==> config.mk <==
export PLATFORM = asap7
export DESIGN_NAME = control_unit
export DESIGN_NICKNAME = d
export VERILOG_FILES = /design/src/rtl/control_unit.sv
export SDC_FILE = /design/constraint.sdc
export NUM_CORES = 1
export LEC_CHECK = 0
export BUFFER_PORTS_ARGS = -buffer_cell BUFx2_ASAP7_75t_R
export CAP_MARGIN = 20
export CORE_AREA = 0.5 0.5 4.6 4.8
export CORNER = BC
export DETAILED_ROUTE_END_ITERATION = 6
export DIE_AREA = 0 0 5.1 5.3
export PLACE_DENSITY = 0.82
export SLEW_MARGIN = 20
export SYNTH_ARGS = -nofsm -noshare
export SYNTH_HDL_FRONTEND = slang
export SYNTH_SLANG_ARGS = --single-unit
==> constraint.sdc <==
# times in ps, capacitances in fF
create_clock -name vclk -period 140
set_input_delay 7 -clock vclk [all_inputs]
set_output_delay 7 -clock vclk [all_outputs]
set_load 10 [all_outputs]
==> src/rtl/control_unit.sv <==
// RV32I main decoder: maps opcode/funct3/funct7 to the ID/EXE control bundle.
// Purely combinational; illegal encodings decode to the all-zero (flush) bundle.
module control_unit (
  input  logic       clk,
  input  logic       rst,
  input  logic [6:0] op,
  input  logic [2:0] funct3,
  input  logic [6:0] funct7,
  output logic [1:0] result_src,
  output logic       branch,
  output logic       jal,
  output logic       jalr,
  output logic       mem_store,
  output logic       mem_load,
  output logic [3:0] alu_control,
  output logic       alu_src,
  output logic [2:0] imm_src,
  output logic       register_write
);

  localparam logic [6:0] OpLoad   = 7'b0000011;
  localparam logic [6:0] OpStore  = 7'b0100011;
  localparam logic [6:0] OpImm    = 7'b0010011;
  localparam logic [6:0] OpReg    = 7'b0110011;
  localparam logic [6:0] OpBranch = 7'b1100011;
  localparam logic [6:0] OpJal    = 7'b1101111;
  localparam logic [6:0] OpJalr   = 7'b1100111;
  localparam logic [6:0] OpLui    = 7'b0110111;
  localparam logic [6:0] OpAuipc  = 7'b0010111;

  localparam logic [3:0] AluAdd   = 4'b0000;
  localparam logic [3:0] AluSub   = 4'b0001;
  localparam logic [3:0] AluSll   = 4'b0010;
  localparam logic [3:0] AluSlt   = 4'b0011;
  localparam logic [3:0] AluSltu  = 4'b0100;
  localparam logic [3:0] AluXor   = 4'b0101;
  localparam logic [3:0] AluSrl   = 4'b0110;
  localparam logic [3:0] AluSra   = 4'b0111;
  localparam logic [3:0] AluOr    = 4'b1000;
  localparam logic [3:0] AluAnd   = 4'b1001;
  localparam logic [3:0] AluPassB = 4'b1010;
  localparam logic [3:0] AluAuipc = 4'b1011;

  localparam logic [2:0] ImmI     = 3'b000;
  localparam logic [2:0] ImmS     = 3'b001;
  localparam logic [2:0] ImmB     = 3'b010;
  localparam logic [2:0] ImmJ     = 3'b011;
  localparam logic [2:0] ImmShamt = 3'b100;
  localparam logic [2:0] ImmU     = 3'b101;

  // Clock and reset exist only for interface uniformity with the other decode blocks.
  logic unused_clk_rst;
  assign unused_clk_rst = clk ^ rst;

  logic       f7_zero;
  logic       f7_alt;
  logic       is_shift;
  logic [3:0] alu_base;
  logic [3:0] alu_alt;

  assign f7_zero  = (funct7 == 7'h00);
  assign f7_alt   = (funct7 == 7'h20);
  assign is_shift = (funct3 == 3'b001) || (funct3 == 3'b101);

  // funct3 map without funct7 modifier, and with it (only ADD/SRL have alternates).
  always_comb begin
    alu_base = AluAdd;
    unique case (funct3)
      3'b000: alu_base = AluAdd;
      3'b001: alu_base = AluSll;
      3'b010: alu_base = AluSlt;
      3'b011: alu_base = AluSltu;
      3'b100: alu_base = AluXor;
      3'b101: alu_base = AluSrl;
      3'b110: alu_base = AluOr;
      3'b111: alu_base = AluAnd;
      default: alu_base = AluAdd;
    endcase
    alu_alt = alu_base;
    if (funct3 == 3'b000) alu_alt = AluSub;
    if (funct3 == 3'b101) alu_alt = AluSra;
  end

  always_comb begin
    result_src     = 2'b00;
    branch         = 1'b0;
    jal            = 1'b0;
    jalr           = 1'b0;
    mem_store      = 1'b0;
    mem_load       = 1'b0;
    alu_control    = AluAdd;
    alu_src        = 1'b0;
    imm_src        = ImmI;
    register_write = 1'b0;
    case (op)
      OpLoad: begin
        mem_load       = 1'b1;
        register_write = 1'b1;
        alu_src        = 1'b1;
        result_src     = 2'b01;
      end
      OpStore: begin
        mem_store = 1'b1;
        alu_src   = 1'b1;
        imm_src   = ImmS;
      end
      OpImm: begin
        // Shift immediates reuse funct7 as an opcode extension; other funct3 carry imm bits.
        if (funct3 == 3'b001 && f7_zero) begin
          register_write = 1'b1;
          alu_src        = 1'b1;
          imm_src        = ImmShamt;
          alu_control    = alu_base;
        end else if (funct3 == 3'b101 && (f7_zero || f7_alt)) begin
          register_write = 1'b1;
          alu_src        = 1'b1;
          imm_src        = ImmShamt;
          alu_control    = f7_alt ? alu_alt : alu_base;
        end else if (!is_shift) begin
          register_write = 1'b1;
          alu_src        = 1'b1;
          alu_control    = alu_base;
        end
      end
      OpReg: begin
        if (f7_zero) begin
          register_write = 1'b1;
          alu_control    = alu_base;
        end else if (f7_alt && (funct3 == 3'b000 || funct3 == 3'b101)) begin
          register_write = 1'b1;
          alu_control    = alu_alt;
        end
      end
      OpBranch: begin
        branch      = 1'b1;
        imm_src     = ImmB;
        alu_control = AluSub;
      end
      OpJal: begin
        jal            = 1'b1;
        register_write = 1'b1;
        result_src     = 2'b10;
        imm_src        = ImmJ;
      end
      OpJalr: begin
        jalr           = 1'b1;
        register_write = 1'b1;
        result_src     = 2'b10;
        alu_src        = 1'b1;
      end
      OpLui: begin
        register_write = 1'b1;
        alu_src        = 1'b1;
        imm_src        = ImmU;
        alu_control    = AluPassB;
      end
      OpAuipc: begin
        register_write = 1'b1;
        alu_src        = 1'b1;
        imm_src        = ImmU;
        alu_control    = AluAuipc;
      end
      default: ;
    endcase
  end

endmodule

==> results of run 1 <==
==> power by group <==
part / switching (W) / internal (W)
clock: 0 / 0
combinational: 0.0000335 / 0.0000381
sequential: 0 / 0
==> per-layer routing <==
| metal | GRT usage, % | share of wire (%) |
|---|---|---|
| M5 | 1.33 | 3.4 |
| M4 | 1.59 | 8.5 |
| M3 | 18.0 | 55 |
| M2 | 17.3 | 32 |
| M6 | 0 | 0 |
| M7 | 0 | 0 |
==> final timing paths <==
path	startpoint	endpoint	slack, ps	depth (start not counted)
max	funct7[1]	alu_control[0]	-21	7
min	op[2]	result_src[1]	70	3
==> cell families (layout without fill, tap and decap cells) <==
group,after synthesis,after routing
buffers and inverters,13,58
AO/OA/AOI/OAI,16,16
AND/OR/NAND/NOR,34,34
XOR/XNOR,2,2
==> final cells by class <==
cell class                 instances  area [um2]  area share (%)
inverter                           8       0.365            3.13
multi-input combinational         52        5.57            47.8
tap                               30       0.875            7.51
timing repair buffer              50        4.84            41.6
==> placed cells by master, fill, tap and decap left out, types with 2 or more instances in the layout <==
master   instances
AND2x2           6
NAND2x1          2
AO21x2           2
OR3x2            3
OR4x1            2
OAI21x1          2
AND4x2           2
AO21x1          10
BUFx3           19
AND4x1           3
BUFx2           18
BUFx6f          12
INVx1            7
AND3x1           6
AND2x4           3
OR3x1            2
==> critical path: cells and delay by family <==
| family | cells | cell delay (ps) |
|---|---|---|
| compound gates | 2 | 40 |
| buf+inv | 2 | 25 |
| simple gates | 3 | 80 |
==> through the flow <==
stage / utilization [%] / hold WS (ps) / power, W / TNS [ps]
3_5_place_dp: 64.6 / 71.4 / 0.0000645 / -132
6_report: 71.0 / 70.3 / 0.0000715 / -54.7
5_1_grt: 71.0 / 70.9 / 0.0000735 / -70.3
3_3_place_gp: 64.6 / 70.9 / 0.0000637 / -124
2_1_floorplan: - / 31.9 / 0.0000363 / -10.2
4_1_cts: 70.2 / 71.7 / 0.0000700 / -53.0
==> repair_timing <==
| action | in CTS | in global routing |
|---|---|---|
| setup endpoints to repair | 10 | 9 |
| cloned | 0 | 0 |
| pin swaps | 12 | 4 |
| resized for setup | 32 | 7 |
| endpoints found under the hold margin | 0 | 0 |
| setup buffers | 0 | 0 |
==> results.yml, run 1 <==
status:
  status: "finished, violations left"
  violations: "setup timing"
logic_synthesis:
  ys_top_cells_by_count: "AO21x1, AND2x2, INVx1"
  yosysTopAreaCellShare_pct: 16.3
  synth_sequential_area_ratio_pct: 0
  synth_fa_ha_area_share_pct: 0
  synth_fp_nets: 84
  synthTopCellsByArea: "AO21x1, AND2x2, AND3x1"
  synthXorXnorAreaFrac_pct: 5.43
  yosysTopAreaCell: "AO21x1"
  syn_inst: 65
  synth_area_um2: 5.91
  ys_types: 21
  synth_comb_area_leader: "simple AND/OR/NAND/NOR gates"
  synth_compound_gate_area_share_pct: 26.4
  avgSynthCellArea_um2: 0.0908
  synth-simple-area-share_pct: 55.1
  yosysWarnings: 1
  synthMostInstantiatedCell: "AO21x1"
timing:
  fmax_mhz: 6210
  setup_violations: 6
  min_period_ps: 161
  worst_slew_pin_slew_ps: 37.6
  slew_headroom_pct: 88.3
  finalCritPeriodShare_pct: 115
  rsz0062_at_grt: "true"
  drv_slew: 0
  hold_viol_final: 0
  fin_ws_ps: -20.9
route:
  drt-wirelength-per-cell_um: 1.26
  route.antenna.remaining_nets: 0
  wl_m2_um: 57
  dr.pass1.iters: 3
  wirelength_um: 176
  dr_wl_m3_um: 97
  drt_iter0_drc: 9
  num_vias: 809
  drc: 0
  wl_m4_um: 15
  viasPerCell: 5.78
final_layout:
  fin_cells: 140
  nets: 131
  n_clock_buffer: 0
  antenna_cells: 0
  postLayoutCellArea_um2: 11.6
  drive_gt1_share_pct: 66.4
  seq_area_um2: 0
  seq_cell_count: 0
  syn2layout_area_growth_pct: 97.3
  fill_cells: 88
setup_path:
  cpPeakStageDelay_ps: 31
  crit_chain: "BUFx6f > OR4x1 > OR3x1 > OR4x1 > AO221x1 > AO21x2 > BUFx6f"
  end_kind: "output pin"
  worst_setup_path_start_kind: "input port"
  crit_path_top_delay_cell: "OR4x1"
  crit_fanout: 2
  cp.required_ps: 133
  arrival_ps: 154
  criticalPathCategory: "input port to output pin"
placement:
  portBuffers: 33
  pre_cts_ws_ps: -28.7
  dp.cells: 140
  post-dp-hpwl_um: 144
  place_congestion: 0.511
  placed_area_um2: 10.6
power_and_ir_drop:
  p_leak_nw: 9.43
  ir_drop_v: 0.00122
  power_density_mw_per_mm2: 6140
floorplanning:
  die_x_um: 5.10
  ios: 35
  core_um2: 16.4
  rows: 15
  fp.dieArea_um2: 27.0
  start_util_pct: 36.0
  die_h_um: 5.30
clock_network:
  cts_hold_buf: 0
global_routing:
  grt_pass1_wl_um: 281
  grtUsageTotal_pct: 8.03
  overflow: 0
  grt_pass1_vias: 774
  grt_max_degree: 7
flow_run:
  cap_viol_max_count: 0
min_path:
  holdCritPathClass: "input port to output pin"
Note: power is estimated with default switching activity, not from simulation.
==> run 2: changes to the inputs <==
--- a/config.mk
+++ b/config.mk
@@ -11,6 +11,7 @@
 export CORNER = BC
 export DETAILED_ROUTE_END_ITERATION = 6
 export DIE_AREA = 0 0 5.1 5.3
+export GPL_TIMING_DRIVEN = 0
 export PLACE_DENSITY = 0.82
 export SLEW_MARGIN = 20
 export SYNTH_ARGS = -nofsm -noshare
==> run 2 against run 1 <==
The flow still finishes with violations (setup timing); via count decreased by 7.9%; core utilization shrank 5.4 points; setup slack better by 0.49 ps; fmax grew 0.31%; critical endpoint unchanged.
==> results.yml, run 2 (synthesized netlist as in run 1, its figures left out) <==
status:
  status: "finished, violations left"
  violations: "setup timing"
timing:
  fmax_mhz: 6230
  drv_slew: 0
  worst_slew_pin_slew_ps: 35.2
  hold_viol_final: 0
  finalCritPeriodShare_pct: 115
  min_period_ps: 160
  setup_violations: 6
  slew_headroom_pct: 89.0
  fin_ws_ps: -20.5
  rsz0062_at_grt: "true"
final_layout:
  syn2layout_area_growth_pct: 82.2
  fill_cells: 93
  nets: 120
  drive_gt1_share_pct: 64.6
  seq_area_um2: 0
  antenna_cells: 0
  final_cell_mix: "BUFx2, BUFx6f, AO21x1"
  mostFrequentLayoutCell: "BUFx2"
  postLayoutCellArea_um2: 10.8
  seq_cell_count: 0
  n_clock_buffer: 0
  post-route-util_pct: 65.6
route:
  wirelength_um: 157
  viasPerCell: 5.78
  drt-wirelength-per-cell_um: 1.22
  route.antenna.remaining_nets: 0
  drt_iter0_drc: 4
  drc: 0
  dr.pass1.iters: 3
  num_vias: 745
global_routing:
  grt_max_degree: 9
  grt_pass1_vias: 736
  grtUsageTotal_pct: 7.50
  grt_pass1_wl_um: 266
  overflow: 0
setup_path:
  crit_fanout: 2
  worst_setup_path_start_kind: "input port"
  end_kind: "output pin"
  arrival_ps: 153
  criticalPathCategory: "input port to output pin"
  cp.required_ps: 133
floorplanning:
  core_um2: 16.4
  die_h_um: 5.30
  rows: 15
  fp.dieArea_um2: 27.0
  die_x_um: 5.10
  ios: 35
  start_util_pct: 36.0
flow_run:
  cap_viol_max_count: 0
power_and_ir_drop:
  ir_drop_v: 0.000977
  power_density_mw_per_mm2: 5750
  p_leak_nw: 8.84
clock_network:
  cts_hold_buf: 0
placement:
  portBuffers: 30
  placed_area_um2: 9.16
  place_congestion: 0.525
  post-dp-hpwl_um: 134
min_path:
  holdCritPathClass: "input port to output pin"
run 2: final cells by class:
type | instances | area, um2 | share of cell area, %
multi-input cells | 52 | 5.63 | 52.3
repair buffers | 34 | 3.43 | 31.8
well taps | 30 | 0.875 | 8.13
plain buffers | 5 | 0.437 | 4.07
inverters | 8 | 0.394 | 3.66
run 2: routing by layer:
layer	vias up	wire [um]	share of wire [%]	global-route usage (%)
M1	304	-	-	-
M2	374	52	33	16.7
M3	49	84	54	15.9
M4	18	13	8.3	1.77
M5	0	6	3.8	1.66
M6	0	0	0	0
M7	-	0	0	0
run 2: repair_timing:
item	in CTS	in global routing
gates resized for setup	37	8
setup endpoints to repair	9	7
setup buffers	3	1
pin swaps	13	5
run 2: worst max-delay path: stages:
cell and delay [ps]:
BUFx6f 9, OR4x1 31, OR3x1 25, OR4x1 26
AO221x1 20, AO21x2 19, BUFx6f 16
run 2: per-stage QoR:
stage               instances  total power [W]  setup slack, ps  hold WS (ps)  TNS [ps]
floorplan                  65        0.0000363            -6.03          31.9     -10.2
global placement          125        0.0000521            -31.1          64.2      -123
detailed placement        125        0.0000529            -32.8          64.8      -136
CTS                       128        0.0000601            -23.0          65.6     -80.4
global route              129        0.0000639            -23.6          67.0      -108
finish                    129        0.0000619            -20.5          65.9     -83.3
run 2: power by group:
group | switching, W | internal (W)
clock | 0 | 0
sequential | 0 | 0
combinational | 0.0000314 | 0.0000305
run 2: path summary, 6_finish.rpt:
check	start	end	cells after the start
hold / removal	op[3]	imm_src[1]	3
setup / recovery	funct7[1]	alu_control[0]	7
==> run 3: changes to the inputs <==
--- a/config.mk
+++ b/config.mk
@@ -12,7 +12,7 @@
 export DETAILED_ROUTE_END_ITERATION = 6
 export DIE_AREA = 0 0 5.1 5.3
 export GPL_TIMING_DRIVEN = 0
-export PLACE_DENSITY = 0.82
+export PLACE_DENSITY = 0.85
 export SLEW_MARGIN = 20
 export SYNTH_ARGS = -nofsm -noshare
 export SYNTH_HDL_FRONTEND = slang
==> constraint.sdc (replaced) <==
# times in ps, capacitances in fF
create_clock -name vclk -period 144
set_input_delay 7.2 -clock vclk [all_inputs]
set_output_delay 7.2 -clock vclk [all_outputs]
set_load 10 [all_outputs]
==> run 3 against run 2 <==
The run still ends with setup timing unresolved; core utilization fell by 3.8 points; setup slack improved by 2.0 ps; worst hold slack got worse by 1.4 ps; flip-flop and latch count did not move; critical path type unchanged; largest power group unchanged; highest routed layer unchanged.
==> results.yml, run 3 (synthesized netlist as in run 1, its figures left out) <==
timing:
  fin_ws_ps: -18.4
  rsz0062_at_grt: "true"
  worst_slew_pin_slew_ps: 34.8
  slew_headroom_pct: 89.1
  min_period_ps: 162
  setup_violations: 6
  fin_tns_setup_ps: -63.1
  hold_viol_final: 0
  fmax_mhz: 6160
  finalCritPeriodShare_pct: 113
  drv_slew: 0
power_and_ir_drop:
  power_density_mw_per_mm2: 5630
  p_leak_nw: 7.93
  ir_drop_v: 0.000848
  power.total_w: 0.0000570
global_routing:
  overflow: 0
  grt_pass1_wl_um: 247
  grt_max_degree: 9
  grtUsageTotal_pct: 6.76
  grt_pass1_vias: 702
setup_path:
  end_kind: "output pin"
  criticalPathCategory: "input port to output pin"
  arrival_ps: 155
  cpPeakStageDelay_ps: 31
  worst_setup_path_start_kind: "input port"
  crit_path_top_delay_cell: "OR4x1"
  crit_chain: "BUFx6f > OR4x1 > OR3x1 > OR4x1 > AO221x1 > AO21x2 > BUFx6f"
  crit_fanout: 2
  cp.required_ps: 137
final_layout:
  seq_cell_count: 0
  syn2layout_area_growth_pct: 71.6
  post-route-util_pct: 61.8
  seq_area_um2: 0
  mostFrequentLayoutCell: "BUFx2"
  final_cell_mix: "BUFx2, BUFx6f, AO21x1"
  antenna_cells: 0
  nets: 117
  fin_cells: 126
  n_clock_buffer: 0
  fill_cells: 86
  drive_gt1_share_pct: 59.4
floorplanning:
  fp.dieArea_um2: 27.0
  core_um2: 16.4
  rows: 15
  die_x_um: 5.10
  start_util_pct: 36.0
  ios: 35
  die_h_um: 5.30
placement:
  post-dp-hpwl_um: 122
  dp.cells: 125
  portBuffers: 30
  place_congestion: 0.501
route:
  drc: 0
  wirelength_um: 144
  drt_iter0_drc: 16
  viasPerCell: 5.68
  num_vias: 716
  dr.pass1.iters: 2
  route.antenna.remaining_nets: 0
  drt-wirelength-per-cell_um: 1.14
flow_run:
  cap_viol_max_count: 0
status:
  violations: "setup timing"
  status: "finished, violations left"
min_path:
  holdCritPathClass: "input port to output pin"
[run 3: per-layer routing]
metal  part of all wire [%]  track usage (%)  up-vias  routed length, um
M1                        -                -      298                  -
M2                       33             15.2      351                 48
M3                       49             13.8       55                 71
M4                       12             1.95       12                 17
M5                      4.2             1.66        0                  6
M6                        0                0        0                  0
M7                        0                0        -                  0
[run 3: worst paths after layout]
path | slack (ps) | to | cells after the start | startpoint
setup / recovery | -18 | alu_control[0] | 7 | funct7[1]
hold / removal | 65 | imm_src[1] | 3 | op[3]
[run 3: cell type report]
type / instances / area [um2] / share of cell area (%)
Multi-Input combinational cell: 52 / 5.38 / 53.1
Buffer: 4 / 0.350 / 3.45
Inverter: 8 / 0.350 / 3.45
Tap cell: 30 / 0.875 / 8.63
Timing Repair Buffer: 32 / 3.18 / 31.4
[run 3: critical path: cells and delay by family]
| kind | cells | cell delay [ps] |
|---|---|---|
| buf+inv | 2 | 25 |
| simple gates | 3 | 82 |
| compound gates | 2 | 40 |
[run 3: through the flow]
| stage | hold WS (ps) | area [um2] | setup slack, ps |
|---|---|---|---|
| 3_3_place_gp | 63.6 | 9.01 | -26.8 |
| 6_report | 64.6 | 10.1 | -18.4 |
| 5_1_grt | 65.8 | 10.1 | -21.8 |
| 3_5_place_dp | 64.1 | 9.01 | -27.1 |
| 2_1_floorplan | 39.2 | 5.95 | -8.30 |
| 4_1_cts | 64.2 | 9.72 | -19.9 |
[run 3: repair_timing]
item / 4_1_cts / 5_1_grt
setup endpoints to repair: 7 / 7
resized for setup: 22 / 15
pin swaps: 6 / 11
setup buffers: 1 / 1
hold buffers: 0 / 0
[run 3: where the power goes]
part	switching, W	internal, W	total (W)	leakage [nW]
clock network	0	0	0	0
logic	0.0000290	0.0000280	0.0000570	7.93
registers	0	0	0	0
